`config.mk`:
```
export PLATFORM = asap7
export DESIGN_NAME = fetch_queue_flat
export DESIGN_NICKNAME = d
export VERILOG_FILES = /design/src/rtl/fetch_queue_if.sv /design/src/rtl/fetch_queue.sv /design/src/flat_wrapper.sv
export SDC_FILE = /design/constraint.sdc
export NUM_CORES = 1
export LEC_CHECK = 0
export BUFFER_PORTS_ARGS = -buffer_cell BUFx2_ASAP7_75t_R
export CAP_MARGIN = 20
export CORE_ASPECT_RATIO = 0.6
export CORE_MARGIN = 1
export CORE_UTILIZATION = 40
export CORNER = WC
export CTS_CLUSTER_DIAMETER = 50
export DETAILED_ROUTE_END_ITERATION = 8
export PLACE_DENSITY = 0.56
export SYNTH_ARGS = -nofsm -noshare
export SYNTH_HDL_FRONTEND = slang
export SYNTH_SLANG_ARGS = --single-unit
```
`constraint.sdc`:
```
# times in ps, capacitances in fF
create_clock -name clk -period 1820 [get_ports clk]
set_clock_uncertainty 10 [all_clocks]
set_input_delay 91 -clock clk [delete_from_list [all_inputs] [get_ports clk]]
set_output_delay 91 -clock clk [all_outputs]
set_load 10 [all_outputs]
```
`src/rtl/fetch_queue_if.sv`:
```
`default_nettype none
// ============================================================================
// Module      : fetch_queue_if
// Description : Instruction-memory request/response bundle used by the
//               fetch queue.
//                 req   - request valid (driven by the fetch queue)
//                 addr  - 30-bit word address (fetch PC [31:2])
//                 ack   - response valid, qualified by req
//                 rdata - instruction word, valid with ack
//               master : fetch queue side, slave : memory side.
// Revision    : 1.0 - initial release
// ============================================================================
interface fetch_queue_if;
  logic        req;
  logic [29:0] addr;
  logic        ack;
  logic [31:0] rdata;

  modport master (output req, output addr, input ack, input rdata);
  modport slave  (input req, input addr, output ack, output rdata);
endinterface
`default_nettype wire

```
`src/rtl/fetch_queue.sv`:
```
`default_nettype none
// ============================================================================
// Module      : fetch_queue
// Description : Instruction prefetch queue feeding the F/D pipeline register.
//               Owns the fetch PC, issues word requests over a req/ack bus,
//               buffers returned words with their PCs in a DEPTH-entry FIFO
//               and presents the head to decode. Redirects flush the FIFO
//               and abandon any in-flight response.
// Ports       : clk, rst_n        - clock, asynchronous active-low reset
//               redirect_i        - PC change request from decode
//               redirect_pc_i     - new fetch PC (bits [1:0] ignored)
//               stall_i           - decode stall, head entry held
//               imem              - instruction memory bus (master side)
//               valid_o           - head entry valid
//               instr_o           - head instruction (0 when not valid)
//               pc_o, pc_plus4_o  - head PC and PC+4 (0 when not valid)
// Revision    : 1.0 - initial release
// ============================================================================
module fetch_queue #(
  parameter int          DEPTH    = 4,
  parameter logic [31:0] RESET_PC = 32'h0000_0000
) (
  input  wire logic        clk,
  input  wire logic        rst_n,
  input  wire logic        redirect_i,
  input  wire logic [31:0] redirect_pc_i,
  input  wire logic        stall_i,
  fetch_queue_if.master    imem,
  output logic             valid_o,
  output logic [31:0]      instr_o,
  output logic [31:0]      pc_o,
  output logic [31:0]      pc_plus4_o
);

  localparam int PW = $clog2(DEPTH);
  localparam int CW = $clog2(DEPTH + 1);
  localparam logic [CW-1:0] C_FULL = CW'(DEPTH);

  typedef enum logic [1:0] {
    S_IDLE = 2'd0,
    S_WAIT = 2'd1,
    S_DROP = 2'd2
  } state_t;

  state_t         state_q;
  logic [31:0]    fpc_q;
  logic [29:0]    drop_addr_q;
  logic [CW-1:0]  count_q;
  logic [PW-1:0]  rd_ptr_q;
  logic [PW-1:0]  wr_ptr_q;
  logic [31:0]    mem_instr_q [DEPTH];
  logic [29:0]    mem_pc_q    [DEPTH];

  logic           w_valid;
  logic           w_ack;
  logic           w_push;
  logic           w_pop;
  logic [CW-1:0]  count_d;
  logic [31:0]    w_target;
  logic [31:0]    w_head_pc;
  logic           w_unused_pc_lsb;

  assign w_valid  = (count_q != '0);
  // ack only means something while a request is on the bus
  assign w_ack    = imem.ack & imem.req;
  assign w_push   = (state_q == S_WAIT) & w_ack & ~redirect_i;
  assign w_pop    = w_valid & ~stall_i & ~redirect_i;
  assign count_d  = count_q + CW'(w_push) - CW'(w_pop);
  assign w_target = {redirect_pc_i[31:2], 2'b00};
  assign w_unused_pc_lsb = ^redirect_pc_i[1:0];

  always_ff @(posedge clk or negedge rst_n) begin
    if (!rst_n) begin
      state_q     <= S_IDLE;
      fpc_q       <= {RESET_PC[31:2], 2'b00};
      drop_addr_q <= '0;
      count_q     <= '0;
      rd_ptr_q    <= '0;
      wr_ptr_q    <= '0;
    end else begin
      if (w_pop)  rd_ptr_q <= rd_ptr_q + PW'(1);
      if (w_push) wr_ptr_q <= wr_ptr_q + PW'(1);
      count_q <= count_d;
      // flush: realigning both pointers to zero keeps them consistent
      if (redirect_i) begin
        count_q  <= '0;
        rd_ptr_q <= '0;
        wr_ptr_q <= '0;
      end

      case (state_q)
        S_IDLE: begin
          if (redirect_i)             fpc_q   <= w_target;
          else if (count_q < C_FULL)  state_q <= S_WAIT;
        end
        S_WAIT: begin
          if (redirect_i) begin
            fpc_q <= w_target;
            if (w_ack) begin
              state_q <= S_IDLE;
            end else begin
              // keep presenting the abandoned address until its ack arrives
              state_q     <= S_DROP;
              drop_addr_q <= fpc_q[31:2];
            end
          end else if (w_ack) begin
            fpc_q <= fpc_q + 32'd4;
            if (!(count_d < C_FULL)) state_q <= S_IDLE;
          end
        end
        S_DROP: begin
          if (redirect_i) fpc_q   <= w_target;
          if (w_ack)      state_q <= S_IDLE;
        end
        default: state_q <= S_IDLE;
      endcase
    end
  end

  // storage needs no reset: every read is qualified by count_q
  always_ff @(posedge clk) begin
    if (w_push) begin
      mem_instr_q[wr_ptr_q] <= imem.rdata;
      mem_pc_q[wr_ptr_q]    <= fpc_q[31:2];
    end
  end

  assign imem.req  = (state_q == S_WAIT) | (state_q == S_DROP);
  assign imem.addr = (state_q == S_WAIT) ? fpc_q[31:2] :
                     (state_q == S_DROP) ? drop_addr_q : 30'd0;

  assign w_head_pc  = {mem_pc_q[rd_ptr_q], 2'b00};
  assign valid_o    = w_valid;
  assign instr_o    = w_valid ? mem_instr_q[rd_ptr_q] : 32'd0;
  assign pc_o       = w_valid ? w_head_pc : 32'd0;
  assign pc_plus4_o = w_valid ? (w_head_pc + 32'd4) : 32'd0;

endmodule
`default_nettype wire

```
`src/flat_wrapper.sv`:
```
// flat-port wrapper written by rule: the top's interface ports become plain ports
module fetch_queue_flat 
#(
  parameter int          DEPTH    = 4,
  parameter logic [31:0] RESET_PC = 32'h0000_0000
)
  (clk, rst_n, redirect_i, redirect_pc_i, stall_i, valid_o, instr_o, pc_o, pc_plus4_o, imem_req, imem_addr, imem_ack, imem_rdata);
  fetch_queue_if imem_i ();
  input  wire logic clk;
  input  wire logic rst_n;
  input  wire logic redirect_i;
  input  wire logic [31:0] redirect_pc_i;
  input  wire logic stall_i;
  output logic valid_o;
  output logic [31:0] instr_o;
  output logic [31:0] pc_o;
  output logic [31:0] pc_plus4_o;
  output wire logic [$bits(imem_i.req)-1:0] imem_req;
  output wire logic [$bits(imem_i.addr)-1:0] imem_addr;
  input wire logic [$bits(imem_i.ack)-1:0] imem_ack;
  input wire logic [$bits(imem_i.rdata)-1:0] imem_rdata;
  assign imem_req = imem_i.req;
  assign imem_addr = imem_i.addr;
  assign imem_i.ack = imem_ack;
  assign imem_i.rdata = imem_rdata;
  fetch_queue #(.DEPTH(DEPTH), .RESET_PC(RESET_PC)) u_core (.clk(clk), .rst_n(rst_n), .redirect_i(redirect_i), .redirect_pc_i(redirect_pc_i), .stall_i(stall_i), .imem(imem_i), .valid_o(valid_o), .instr_o(instr_o), .pc_o(pc_o), .pc_plus4_o(pc_plus4_o));
endmodule
```
## Yosys cells after proc, flatten, opt, wreduce, memory -nomap -nowiden

Memory sizes are Yosys's and may differ from the RTL's.
Cells that the tools add are included.

| word-level totals | value |
|---|---|
| register bits after elaboration | 71 |
| memory bits (writable) | 248 |
| input port bits | 69 |
| output and inout port bits | 128 |
| memories kept | 2 |

| cells by class | value |
|---|---|
| $add $sub $neg | 6 |
| order comparisons | 2 |
| equal/unequal tests | 8 |
| multiplexer cells | 24 |
| bitwise operators | 9 |
| reduce and logical (&&, ||, !) cells | 9 |

Memory list:

| memory | depth | width | rd ports | clocked after memory_dff | wr ports | line | text |
|---|---|---|---|---|---|---|---|
| u_core.mem_instr_q | 4 | 32 | 1 | 0 | 1 | fetch_queue.sv:51 | `logic [31:0] mem_instr_q [DEPTH];` |
| u_core.mem_pc_q | 4 | 30 | 1 | 0 | 1 | fetch_queue.sv:52 | `logic [29:0] mem_pc_q [DEPTH];` |

Operator list:

| kind | number |
|---|---|
| 2-to-1 mux 32 bit | 6 |
| adder 32 x 3 -> 32 bit (second input constant) | 2 |
| case mux 32 bit (2 select lines) | 1 |
| 2-to-1 mux 30 bit | 2 |
| 2-to-1 mux 2 bit | 11 |
| < comparator 3 bit (second input constant) | 2 |
| != test 2 x 1 -> 1 bit (second input constant) | 3 |
| case mux 2 bit (3 select lines) | 1 |
| AND reduction 3 bit | 2 |
| nonzero test 2 bit | 3 |
| bitwise AND 1 bit | 5 |
| AND reduction 5 bit | 1 |
| adder 2 x 1 -> 2 bit (second input constant) | 2 |
| adder 3 x 1 -> 3 bit | 1 |
| 2-to-1 mux 3 bit | 1 |
| != test 3 x 2 -> 1 bit (second input constant) | 1 |
| != test 3 bit (second input constant) | 1 |
| inverter 1 bit | 3 |
| nonzero test 3 bit | 1 |
| subtractor 3 x 1 -> 3 bit | 1 |
| == test 2 x 1 -> 1 bit (second input constant) | 1 |
| == test 2 bit (second input constant) | 1 |
| zero test 2 bit | 1 |
| 2-to-1 mux 1 bit | 2 |
| 3 further kinds | 3 |

## Longest topological paths before layout

Gate-level depths: netlist of the first run.

| depth | value |
|---|---|
| word-level depth | 12 |
| depth in mapped cells | 11 |
| gate-level depth less buffers | 9 |

## Worst setup path before layout of the first run

No wires, ideal clock.

| timing | value |
|---|---|
| kind | register -> output |
| start | reg u_core.rd_ptr_q[0] |
| end | out pc_plus4_o[26] |
| data arrival time | 603.4 ps |
| path slack | 1115.6 ps |
| stages on the path, launching flop included | 12 |
| path buffers | 4 |
| cell sequence | DFFASRHQNx1 BUFx3 BUFx4f BUFx3 AND2x2 AOI21x1 AO21x1 AND5x1 AND3x1 BUFx3 AO21x1 AND3x1 |

| between the ends | value |
|---|---|
| cells in the longest elaborated chain, start to end | 3 |

RTL lines:

| what | line | text |
|---|---|---|
| start, declared | fetch_queue.sv:49 | `logic [PW-1:0] rd_ptr_q;` |
| start signal, assigned | fetch_queue.sv:81 | `if (w_pop) rd_ptr_q <= rd_ptr_q + PW'(1);` |
| memory read (4 x 30 bit) | -- |  |
| adder 32 x 3 -> 32 bit | fetch_queue.sv:136 | `assign pc_plus4_o = w_valid ? (w_head_pc + 32'd4) : 32'd0;` |
| 2-to-1 mux 32 bit | fetch_queue.sv:136 |  |
| end, declared | flat_wrapper.sv:17 | `output logic [31:0] pc_plus4_o;` |

No other way between the ends.

## Final worst setup path of the first run

| timing | value |
|---|---|
| start | reg u_core.rd_ptr_q[1] |
| end | out pc_plus4_o[26] |

The elaborated chain is that of the path after synthesis.

==> out/summary.txt, run 1 <==
Status = finished, final reports clean
Global router's overall resource usage = 0.09641
Gpl congestion = 0.5491
Sequential area share after synthesis = 0.4159
Crit path max fanout = 64
Worst path slowest cell = BUFx2
Synth unique cells = 37
Switching power total = 0.4777 mW
Clk root buf = BUFx8
Nets = 2,108
Share of the synthesized area in the top cell type = 0.3054
Lkg Pwr = 3089 nW
Antenna-violating nets left = 0
Area grow syn2layout = 10.16%
Peak supply drop = 2.551 mV
Fin. max-slew vios = 0
Synthesized area = 236.8 sq um
H-tree depth = 1
CTS Buffer Depth = 3
Row Count = 69
Drt pass-1 iters = 4
Layout filler cell count = 3,025
Chip height = 20.85 um
CTS tree = done
Post-CTS Hold Buffers = 44
Global-route wire length before repair = 8590 um
Detailed-route via count = 17.32k
Average wire per standard cell = 2.579 um
Power per cell area = 3967 nW/um^2
Drt via density = 7.787
Max_cap viols = 0
Asr flop ratio synth = 0.2177
Post-synthesis compound-gate area fraction = 0.2720
CP max stage delay = 138 ps
Horiz. Die Dim = 33.41 um
Worst skew pair latency = 132 ps
Slew margin rel. = 0.08533
Reg power frac = 0.322
Commonest cells post-synth = DFFHQNx1 (248), NAND2x1 (205), AO21x1 (183)
Hold WC Path Type = in -> reg
Most numerous cell in the Yosys netlist = DFFHQNx1
Final hold violation count = 0
Final Non-Filler Cells = 2,224
Crit Path Class = reg -> out
Critical R2R Launch = u_core.state_q[0]$_DFFE_PN0P_
Net Sw Frac = 0.4617
Synthesized-area fraction occupied by adder cells = 0.0008620
CTS clk-pin slew, worst paths = 26 ps
Hpwl dp = 3699 um
Hold wc startpoint = redirect_pc_i[10]
Final setup margin = 570.3 ps
Post-synthesis area per instance = 0.1283 sq um
Core area = 584.5 sq um
Setup TNS = 0 ps
DRC viols = 0
Setup slack after placement = 720.2 ps
1st-iter DRT viols = 403
Worst Hold Depth = 4
Worst-margin pin slew = 292.7 ps
Clk sinks = 317
Biggest area consumer among synthesized cells = DFFHQNx1
Num CTS Buffers = 19
M4 WL = 426 um
Combinational power share = 0.557
Worst R2R Path Depth = 8
Critical Path RT = 1719 ps
Most used DFF post-synth = DFFHQNx1
ANT cells = 0
Die area = 696.5 sq um
FF+latch count, synth = 317
Fin crit period = 1250 ps
Crit start category = register
Final Cycle Share = 0.6867
# setup viols final = 0
Largest family of logic cells by synthesized area = compound AO/OA/AOI/OAI gates
Vias in the first global route = 15.34k
Synth top area cells = DFFHQNx1 (31%), DFFASRHQNx1 (11%), NAND2x1 (7.6%)
Post-cts resize count = 0
Post-CTS Setup Bufs = 0
RSZ-0062 raised after global routing = no
Reg2Reg Capture Point = u_core.mem_instr_q[0][4]$_DFFE_PP_
Crit path arrival time = 1149 ps
Proportion of layout cells with a drive suffix above 1 = 0.3730
Xor-xnor portion of the synthesized cell area = 0.009482
M3 wire length = 2516 um
Setup slack, reg-to-reg = 910 ps
Pin count of the biggest net entering global routing = 99
CP Cell Sequence = BUFx5, INVx2, BUFx2, OA211x2, OA222x2, AND4x1, AND3x1, AO21x1, AND3x1, BUFx2
Simple-Gate Fraction of Synth Area = 0.2220
Synth Warn # = 1
Overall Power = 1.035 mW
Starting Density = 0.4051
Routed WL = 5735 um
Placed cells = 2,143
Total congestion overflow = 0
Cell Int Power = 0.5539 mW
Clock share of power = 0.121
Hold Crit Endpoint = u_core.fpc_q[10]$_DFFE_PN0P_
Kind of end point of the critical path = output pin
Fmax = 0.8002 GHz
# IOs = 197
Cells after synthesis = 1,845
# port buffers = 190
WL M2 = 2616 um
state kept, by name, summed over array words and instances (netlist names):
name,flops
u_core.mem_pc_q,120
u_core.drop_addr_q,30
u_core.count_q,3
u_core.fpc_q,30
u_core.state_q,2
u_core.wr_ptr_q,2
u_core.rd_ptr_q,2
u_core.mem_instr_q,128
metrics by stage:
stage	hold WS, ps	cell area, sq um	utilization
floorplan	52.75	239.9	-
CTS	1.827	260.6	0.4459
detailed placement	65.85	249.1	0.4262
global placement	65.45	249.1	0.4262
global route	0.09363	260.9	0.4463
finish	7.218	260.9	0.4463
area by class of cell:
class | instances | area [sq um] | share of cell area
Sequential cell | 317 | 98.47 | 0.3775
Tap cell | 173 | 5.045 | 0.01934
Inverter | 153 | 6.765 | 0.02593
Clock inverter | 10 | 1.720 | 0.006595
Multi-Input combinational cell | 1209 | 119.4 | 0.4578
Clock buffer | 24 | 6.576 | 0.02521
Tie cell | 73 | 3.193 | 0.01224
Timing Repair Buffer | 265 | 19.67 | 0.07540
cells in the final DEF, fill, tap and decap left out, types with 8 or more instances in the layout:
master / netlist / layout
DFFASRHQNx1: 69 / 69
BUFx3: 8 / 8
OA21x2: 148 / 148
OAI22x1: 32 / 32
OR4x1: 8 / 8
OR2x2: 30 / 30
XNOR2x2: 9 / 9
DFFHQNx1: 248 / 248
OAI21x1: 11 / 11
BUFx2: 155 / 254
TIEHIx1: 1 / 69
NAND2x1: 205 / 205
BUFx16f: 0 / 16
AND2x2: 142 / 142
OA211x2: 119 / 119
AO22x1: 15 / 15
INVx1: 152 / 149
OR3x1: 40 / 40
AOI21x1: 72 / 72
AO21x1: 183 / 183
AND3x1: 58 / 58
NOR2x1: 91 / 91
AND4x1: 8 / 8
cells by family (layout without fill, tap and decap cells):
family	after synthesis	in the layout
AOI/OAI and AO/OA	601	601
xor gates and xnor gates	14	14
buffers and inverters	317	452
other	2	73
and+or+nand+nor	593	593
DFF	317	317
adders and majority gates	1	1
worst max-delay path, delay by kind of cell, from the launching register on:
family | cells | cell delay [ps]
AOI/OAI and AO/OA | 3 | 194
buffers and inverters | 4 | 412
DFF | 1 | 86
and+or+nand+nor | 3 | 296
metal layers:
metal	share of wire	vias to the layer above	GRT usage
M1	-	6500	-
M2	0.46	9701	0.2575
M3	0.44	920	0.1771
M4	0.074	198	0.01954
M5	0.031	0	0.01736
M6	0	0	0
M7	0	-	0
worst max-delay path by stage:
stage | start | end
4_1_cts | u_core.rd_ptr_q[1]$_DFFE_PN0P_ | pc_plus4_o[26]
3_3_place_gp | u_core.rd_ptr_q[1]$_DFFE_PN0P_ | pc_plus4_o[26]
3_5_place_dp | u_core.rd_ptr_q[1]$_DFFE_PN0P_ | pc_plus4_o[26]
2_1_floorplan | u_core.rd_ptr_q[0]$_DFFE_PN0P_ | pc_plus4_o[26]
6_report | u_core.rd_ptr_q[1]$_DFFE_PN0P_ | pc_plus4_o[26]
5_1_grt | u_core.rd_ptr_q[1]$_DFFE_PN0P_ | pc_plus4_o[26]
power by group through the flow:
stage	clock (mW)	combinational, mW	sequential (mW)
2_1_floorplan	0	0.502	0.319
3_3_place_gp	0	0.572	0.338
3_5_place_dp	0	0.574	0.339
4_1_cts	0.128	0.577	0.333
5_1_grt	0.133	0.598	0.338
6_report	0.126	0.576	0.333
Power figures use the tool's default switching activity.
==> inputs of run 2 (changes only) <==
==> constraint.sdc (replaced) <==
# times in ps, capacitances in fF
create_clock -name clk -period 1220 [get_ports clk]
set_clock_uncertainty 10 [all_clocks]
set_input_delay 61 -clock clk [delete_from_list [all_inputs] [get_ports clk]]
set_output_delay 61 -clock clk [all_outputs]
set_load 10 [all_outputs]
==> run 2 against run 1 <==
  * Combinational power rose by 49%
  * Sequential power increased by 49%
  * Largest cell class unchanged
  * Non-clock buffer count rose by 65
  * Wire length barely moved
==> out/summary.txt, run 2 (synthesis gave the netlist of run 1 again) <==
Lkg Pwr = 3157 nW
CP max stage delay = 124 ps
Net Sw Frac = 0.4584
Critical Path RT = 1149 ps
Hold wc startpoint = redirect_pc_i[15]
Hold slack final = 6.223 ps
Switching power total = 0.7063 mW
# port buffers = 190
RSZ-0062 raised after global routing = no
Antenna-violating nets left = 0
Reg power frac = 0.322
Global-route wire length before repair = 8715 um
Pin count of the biggest net entering global routing = 76
Fin. max-slew vios = 0
Peak supply drop = 3.740 mV
Worst-margin pin slew = 273.1 ps
Most frequent cells in the layout = BUFx2 (317), DFFHQNx1 (248), NAND2x1 (205)
Power per cell area = 5814 nW/um^2
Cell Int Power = 0.8314 mW
CTS Buffer Depth = 3
Largest regs = u_core.mem_instr_q: 128 flops, u_core.mem_pc_q: 120 flops
Worst path slowest cell = BUFx5
Routed WL = 5740 um
Proportion of layout cells with a drive suffix above 1 = 0.3917
Num CTS Buffers = 18
Gpl congestion = 0.5546
Global router's overall resource usage = 0.09703
DRC viols = 0
Most common cell after layout, fill and taps aside = BUFx2
Vias in the first global route = 16.00k
Worst skew pair latency = 127 ps
Max_cap viols = 0
Final hold violation count = 0
Area grow syn2layout = 11.93%
Critical R2R Launch = u_core.state_q[0]$_DFFE_PN0P_
Die area = 696.5 sq um
Chip height = 20.85 um
ANT cells = 0
Buffers and inverters on the worst path = 3
Register with the most flip-flops = u_core.mem_instr_q
Clk sinks = 317
Combinational power share = 0.559
Delay-heaviest family, CP = simple AND/OR/NAND/NOR gates
Slew margin rel. = 0.1465
Hold WC Path Type = in -> reg
Kind of end point of the critical path = output pin
Crit path max fanout = 75
# IOs = 197
CTS tree = done
Drt pass-1 iters = 4
Max reg flops = 128
Crit path arrival time = 935 ps
Starting Density = 0.4051
CTS clk-pin slew, worst paths = 25 ps
Overall Power = 1.541 mW
Status = finished, final reports clean
H-tree depth = 1
Horiz. Die Dim = 33.41 um
1st-iter DRT viols = 347
Detailed-route via count = 17.47k
CP Cell Sequence = BUFx6f, BUFx5, OA211x2, AO21x1, AND5x1, AND3x1, AO21x1, AND3x1, BUFx2
Hpwl dp = 3703 um
Row Count = 69
Clock share of power = 0.119
Crit Path Class = reg -> out
CP Launch Point = u_core.rd_ptr_q[0]$_DFFE_PN0P_
Layout filler cell count = 2,975
# setup viols final = 0
Core area = 584.5 sq um
Average wire per standard cell = 2.510 um
Clk root buf = BUFx8
Drt via density = 7.638
Crit start category = register
Setup TNS = 0 ps
Nets = 2,172
Total congestion overflow = 0
Final Cycle Share = 0.8248
Fin crit period = 1006 ps
Fmax = 0.9937 GHz
[run 2: final timing paths]
check	endpoint	slack, ps	depth (start not counted)
setup / recovery	pc_plus4_o[26]	214	9
min in group asynchronous	u_core.drop_addr_q[23]$_DFFE_PN0P_	21	5
max in group asynchronous	u_core.drop_addr_q[0]$_DFFE_PN0P_	1069	5
setup reg to reg	u_core.mem_instr_q[0][4]$_DFFE_PP_	496	8
hold reg to reg	u_core.mem_pc_q[1][8]$_DFFE_PP_	65	1
hold / removal	u_core.fpc_q[15]$_DFFE_PN0P_	6	5
[run 2: final cells by class]
class,count,area [sq um],share of cell area
Inverter,153,6.765,0.02553
Clock buffer,25,6.998,0.02641
Tie cell,73,3.193,0.01205
Clock inverter,7,0.5540,0.002090
Multi-Input combinational cell,1209,119.4,0.4505
Tap cell,173,5.045,0.01903
Sequential cell,317,98.47,0.3715
Timing Repair Buffer,330,24.60,0.09280
[run 2: layer usage]
layer | GRT usage | routed length, um
M2 | 0.2558 | 2608
M3 | 0.1811 | 2527
M4 | 0.02070 | 430
M5 | 0.01614 | 174
M6 | 0 | 0
M7 | 0 | 0
[run 2: power by group through the flow]
stage          clock [mW]  combinational, mW  sequential, mW
2_1_floorplan           0              0.747           0.475
3_3_place_gp            0              0.853           0.504
3_5_place_dp            0              0.856           0.505
4_1_cts             0.187              0.863           0.497
5_1_grt             0.194              0.894           0.503
6_report            0.184              0.861           0.496
[run 2: timing repair]
item,4_1_cts,5_1_grt
hold buffers,109,1
setup buffers,0,0
endpoints found under the hold margin,202,1
[run 2: worst reg2reg max path, stage by stage (launching register included)]
cell and delay, ps:
DFFASRHQNx1 131, INVx1 51, AND3x1 55, AND3x1 40
BUFx3 86, AND2x2 101, BUFx5 121, NOR2x1 74
AO21x1 40
[run 2: through the flow]
stage | utilization | worst slack, ps | instances | area, sq um
2_1_floorplan | - | 545.6 | 1916 | 239.9
3_3_place_gp | 0.4267 | 341.8 | 2145 | 249.4
3_5_place_dp | 0.4267 | 336.7 | 2145 | 249.4
4_1_cts | 0.4533 | 198.1 | 2286 | 265.0
5_1_grt | 0.4534 | 175.1 | 2287 | 265.0
6_report | 0.4534 | 213.7 | 2287 | 265.0
==> inputs of run 3 (changes only) <==
--- a/config.mk
+++ b/config.mk
@@ -5,6 +5,7 @@
 export SDC_FILE = /design/constraint.sdc
 export NUM_CORES = 1
 export LEC_CHECK = 0
+export ABC_AREA = 1
 export BUFFER_PORTS_ARGS = -buffer_cell BUFx2_ASAP7_75t_R
 export CAP_MARGIN = 20
 export CORE_ASPECT_RATIO = 0.6
@@ -13,7 +14,7 @@
 export CORNER = WC
 export CTS_CLUSTER_DIAMETER = 50
 export DETAILED_ROUTE_END_ITERATION = 8
-export PLACE_DENSITY = 0.56
+export PLACE_DENSITY = 0.58
 export SYNTH_ARGS = -nofsm -noshare
 export SYNTH_HDL_FRONTEND = slang
 export SYNTH_SLANG_ARGS = --single-unit
==> constraint.sdc (replaced) <==
# times in ps, capacitances in fF
create_clock -name clk -period 830 [get_ports clk]
set_clock_uncertainty 10 [all_clocks]
set_input_delay 41.5 -clock clk [delete_from_list [all_inputs] [get_ports clk]]
set_output_delay 41.5 -clock clk [all_outputs]
set_load 10 [all_outputs]
==> run 3 against run 2 <==
  * Worst hold slack gained 2.1 ps
  * First-iteration DRC count rose by 6.9%
  * Register-to-register slack lost 350 ps
  * Critical endpoint is now pc_plus4_o[22]
  * Power rose by 55%
  * Critical path depth up 3
==> out/summary.txt, run 3 <==
Status = finished, final reports clean
Worst R2R Path Depth = 9
CTS clk-pin slew, worst paths = 25 ps
Most common cell after layout, fill and taps aside = NOR2x1
Global-route wire length before repair = 9114 um
Sequential area share after synthesis = 0.3944
Hpwl dp = 4080 um
Register with the most flip-flops = u_core.mem_instr_q
Crit path max fanout = 20
Final Cycle Share = 0.9639
# setup viols final = 0
RSZ-0062 raised after global routing = no
CP max stage delay = 93 ps
M3 wire length = 2539 um
Hold WC Path Type = in -> reg
Synthesized area = 249.7 sq um
M4 WL = 476 um
Crit path arrival time = 749 ps
Max reg flops = 128
Clk sinks = 317
Proportion of layout cells with a drive suffix above 1 = 0.2401
Synth top area cells = DFFHQNx1 (29%), NOR2x1 (18%), AO21x1 (15%)
Fin crit period = 800.0 ps
Core area = 617.0 sq um
Average wire per standard cell = 2.356 um
Kind of end point of the critical path = output pin
Most numerous cell in the Yosys netlist = NOR2x1
Chip height = 21.35 um
Worst-margin pin slew = 252.4 ps
Asr flop ratio synth = 0.2177
Total congestion overflow = 0
Drt pass-1 iters = 4
DRC viols = 0
Worst skew pair latency = 134 ps
Fmax = 1.250 GHz
Die area = 731.4 sq um
Setup TNS = 0 ps
CP Cell Sequence = BUFx6f, INVx6, BUFx6f, NOR2x1, OAI22x1, NOR2x2, NAND2x2, NOR2x2, NAND2x2, OA21x2, NOR2x2, BUFx2
Power per cell area = 8284 nW/um^2
Commonest cells post-synth = NOR2x1 (513), AO21x1 (435), DFFHQNx1 (248)
Final hold violation count = 0
Crit start category = register
Overall Power = 2.387 mW
Max_cap viols = 0
Most used cell, CP = NOR2x2
Gpl congestion = 0.5362
Peak supply drop = 4.075 mV
Layout filler cell count = 3,172
Cells after synthesis = 1,942
Post-synthesis area per instance = 0.1286 sq um
# IOs = 197
Worst path slowest cell = DFFASRHQNx1
Slew margin rel. = 0.2112
Lkg Pwr = 3205 nW
Synth unique cells = 39
Detailed-route via count = 18.59k
Vias in the first global route = 16.60k
Most frequent cells in the layout = NOR2x1 (512), AO21x1 (435), BUFx2 (430)
Most used DFF post-synth = DFFHQNx1
Fin. max-slew vios = 0
Largest regs = u_core.mem_instr_q: 128 flops, u_core.mem_pc_q: 120 flops
# port buffers = 190
Synth Warn # = 1
Num CTS Buffers = 18
FF+latch count, synth = 317
Routed WL = 5983 um
Pin count of the biggest net entering global routing = 68
H-tree depth = 1
ANT cells = 0
Share of the synthesized area in the top cell type = 0.2897
Row Count = 71
1st-iter DRT viols = 371
Critical Path RT = 779 ps
Horiz. Die Dim = 34.25 um
Nets = 2,421
Worst Hold Depth = 6
CTS Buffer Depth = 3
Starting Density = 0.4047
Clk root buf = BUFx8
CTS tree = done
WL M2 = 2855 um
Biggest area consumer among synthesized cells = DFFHQNx1
Antenna-violating nets left = 0
Crit Path Class = reg -> out
Global router's overall resource usage = 0.09622
Area grow syn2layout = 15.41%
Setup slack, reg-to-reg = 144 ps
Drt via density = 7.317
## run 3: cell count changes after synthesis, sizes merged, moves of 35 or more
cell,previous run,this run
AND2,142,20
AO21,183,435
INV,153,73
NAND2,205,103
NOR2,91,523
OA21,148,18
OA211,119,1
OAI21,11,100
OR3,40,5
## run 3: timing repair
action	CTS	global route
hold buffers	222	0
cloned	1	0
endpoints found under the hold margin	204	0
setup buffers	3	5
setup endpoints to repair	23	18
pin swaps	0	7
## run 3: routing by layer
layer | vias to the layer above | GRT usage | share of wire
M1 | 7206 | - | -
M2 | 10320 | 0.2691 | 0.48
M3 | 923 | 0.1690 | 0.42
M4 | 134 | 0.02163 | 0.080
M5 | 0 | 0.01166 | 0.019
M6 | 0 | 0 | 0
M7 | - | 0 | 0
## run 3: worst max-delay path: cells and delay by family, from the launching register on
kind / cells / cell delay [ps]
buffers and inverters: 4 / 182
AO/OA/AOI/OAI: 2 / 112
AND/OR/NAND/NOR: 6 / 210
flip-flops: 1 / 93
## run 3: cell type report
type,instances,area (sq um),share of cell area
timing repair buffer,455,34.51,0.1198
tap,178,5.190,0.01801
clock inverter,4,0.6269,0.002176
inverter,73,3.558,0.01235
clock buffer,27,7.203,0.02500
sequential,317,98.47,0.3418
timing repair inverter,1,0.08748,0.0003036
tie,73,3.193,0.01108
multi-input combinational,1412,135.3,0.4695
## run 3: final timing paths
| path | startpoint | to |
|---|---|---|
| max in group asynchronous | rst_n | u_core.drop_addr_q[25]$_DFFE_PN0P_ |
| max | u_core.rd_ptr_q[0]$_DFFE_PN0P_ | pc_plus4_o[22] |
| min in group asynchronous | rst_n | u_core.count_q[1]$_DFF_PN0_ |
| min reg2reg | u_core.fpc_q[5]$_DFFE_PN0P_ | u_core.fpc_q[5]$_DFFE_PN0P_ |
| max reg2reg | u_core.state_q[0]$_DFFE_PN0P_ | u_core.mem_instr_q[1][6]$_DFFE_PP_ |
| min | redirect_pc_i[14] | u_core.fpc_q[14]$_DFFE_PN0P_ |
## run 3: power breakdown
group          internal, mW  switching, mW
clock network         0.146          0.127
registers             0.613          0.127
logic                 0.490          0.882
total                  1.25           1.14
## run 3: metrics by stage
step / std cells / utilization / hold WS, ps / worst slack [ps] / cell area, sq um
2_1_floorplan: 2013 / - / 3.252 / 245.5 / 252.8
3_3_place_gp: 2278 / 0.4260 / 71.19 / 103.9 / 262.8
3_5_place_dp: 2278 / 0.4260 / 70.86 / 99.54 / 262.8
4_1_cts: 2535 / 0.4661 / 0.1744 / 6.348 / 287.6
5_1_grt: 2540 / 0.4670 / 2.529 / 0.2556 / 288.1
6_report: 2540 / 0.4670 / 8.353 / 29.97 / 288.1
## run 3: kinds of logic after synthesis
family | count (synthesis) | synth area share
AND/OR/NAND/NOR | 717 | 0.2598
AO/OA/AOI/OAI | 691 | 0.2789
flip-flops | 317 | 0.3944
buffers and inverters | 211 | 0.06383
XOR/XNOR | 3 | 0.001927
other | 2 | 0.0003504
adder cells (fa/ha/maj) | 1 | 0.0008176
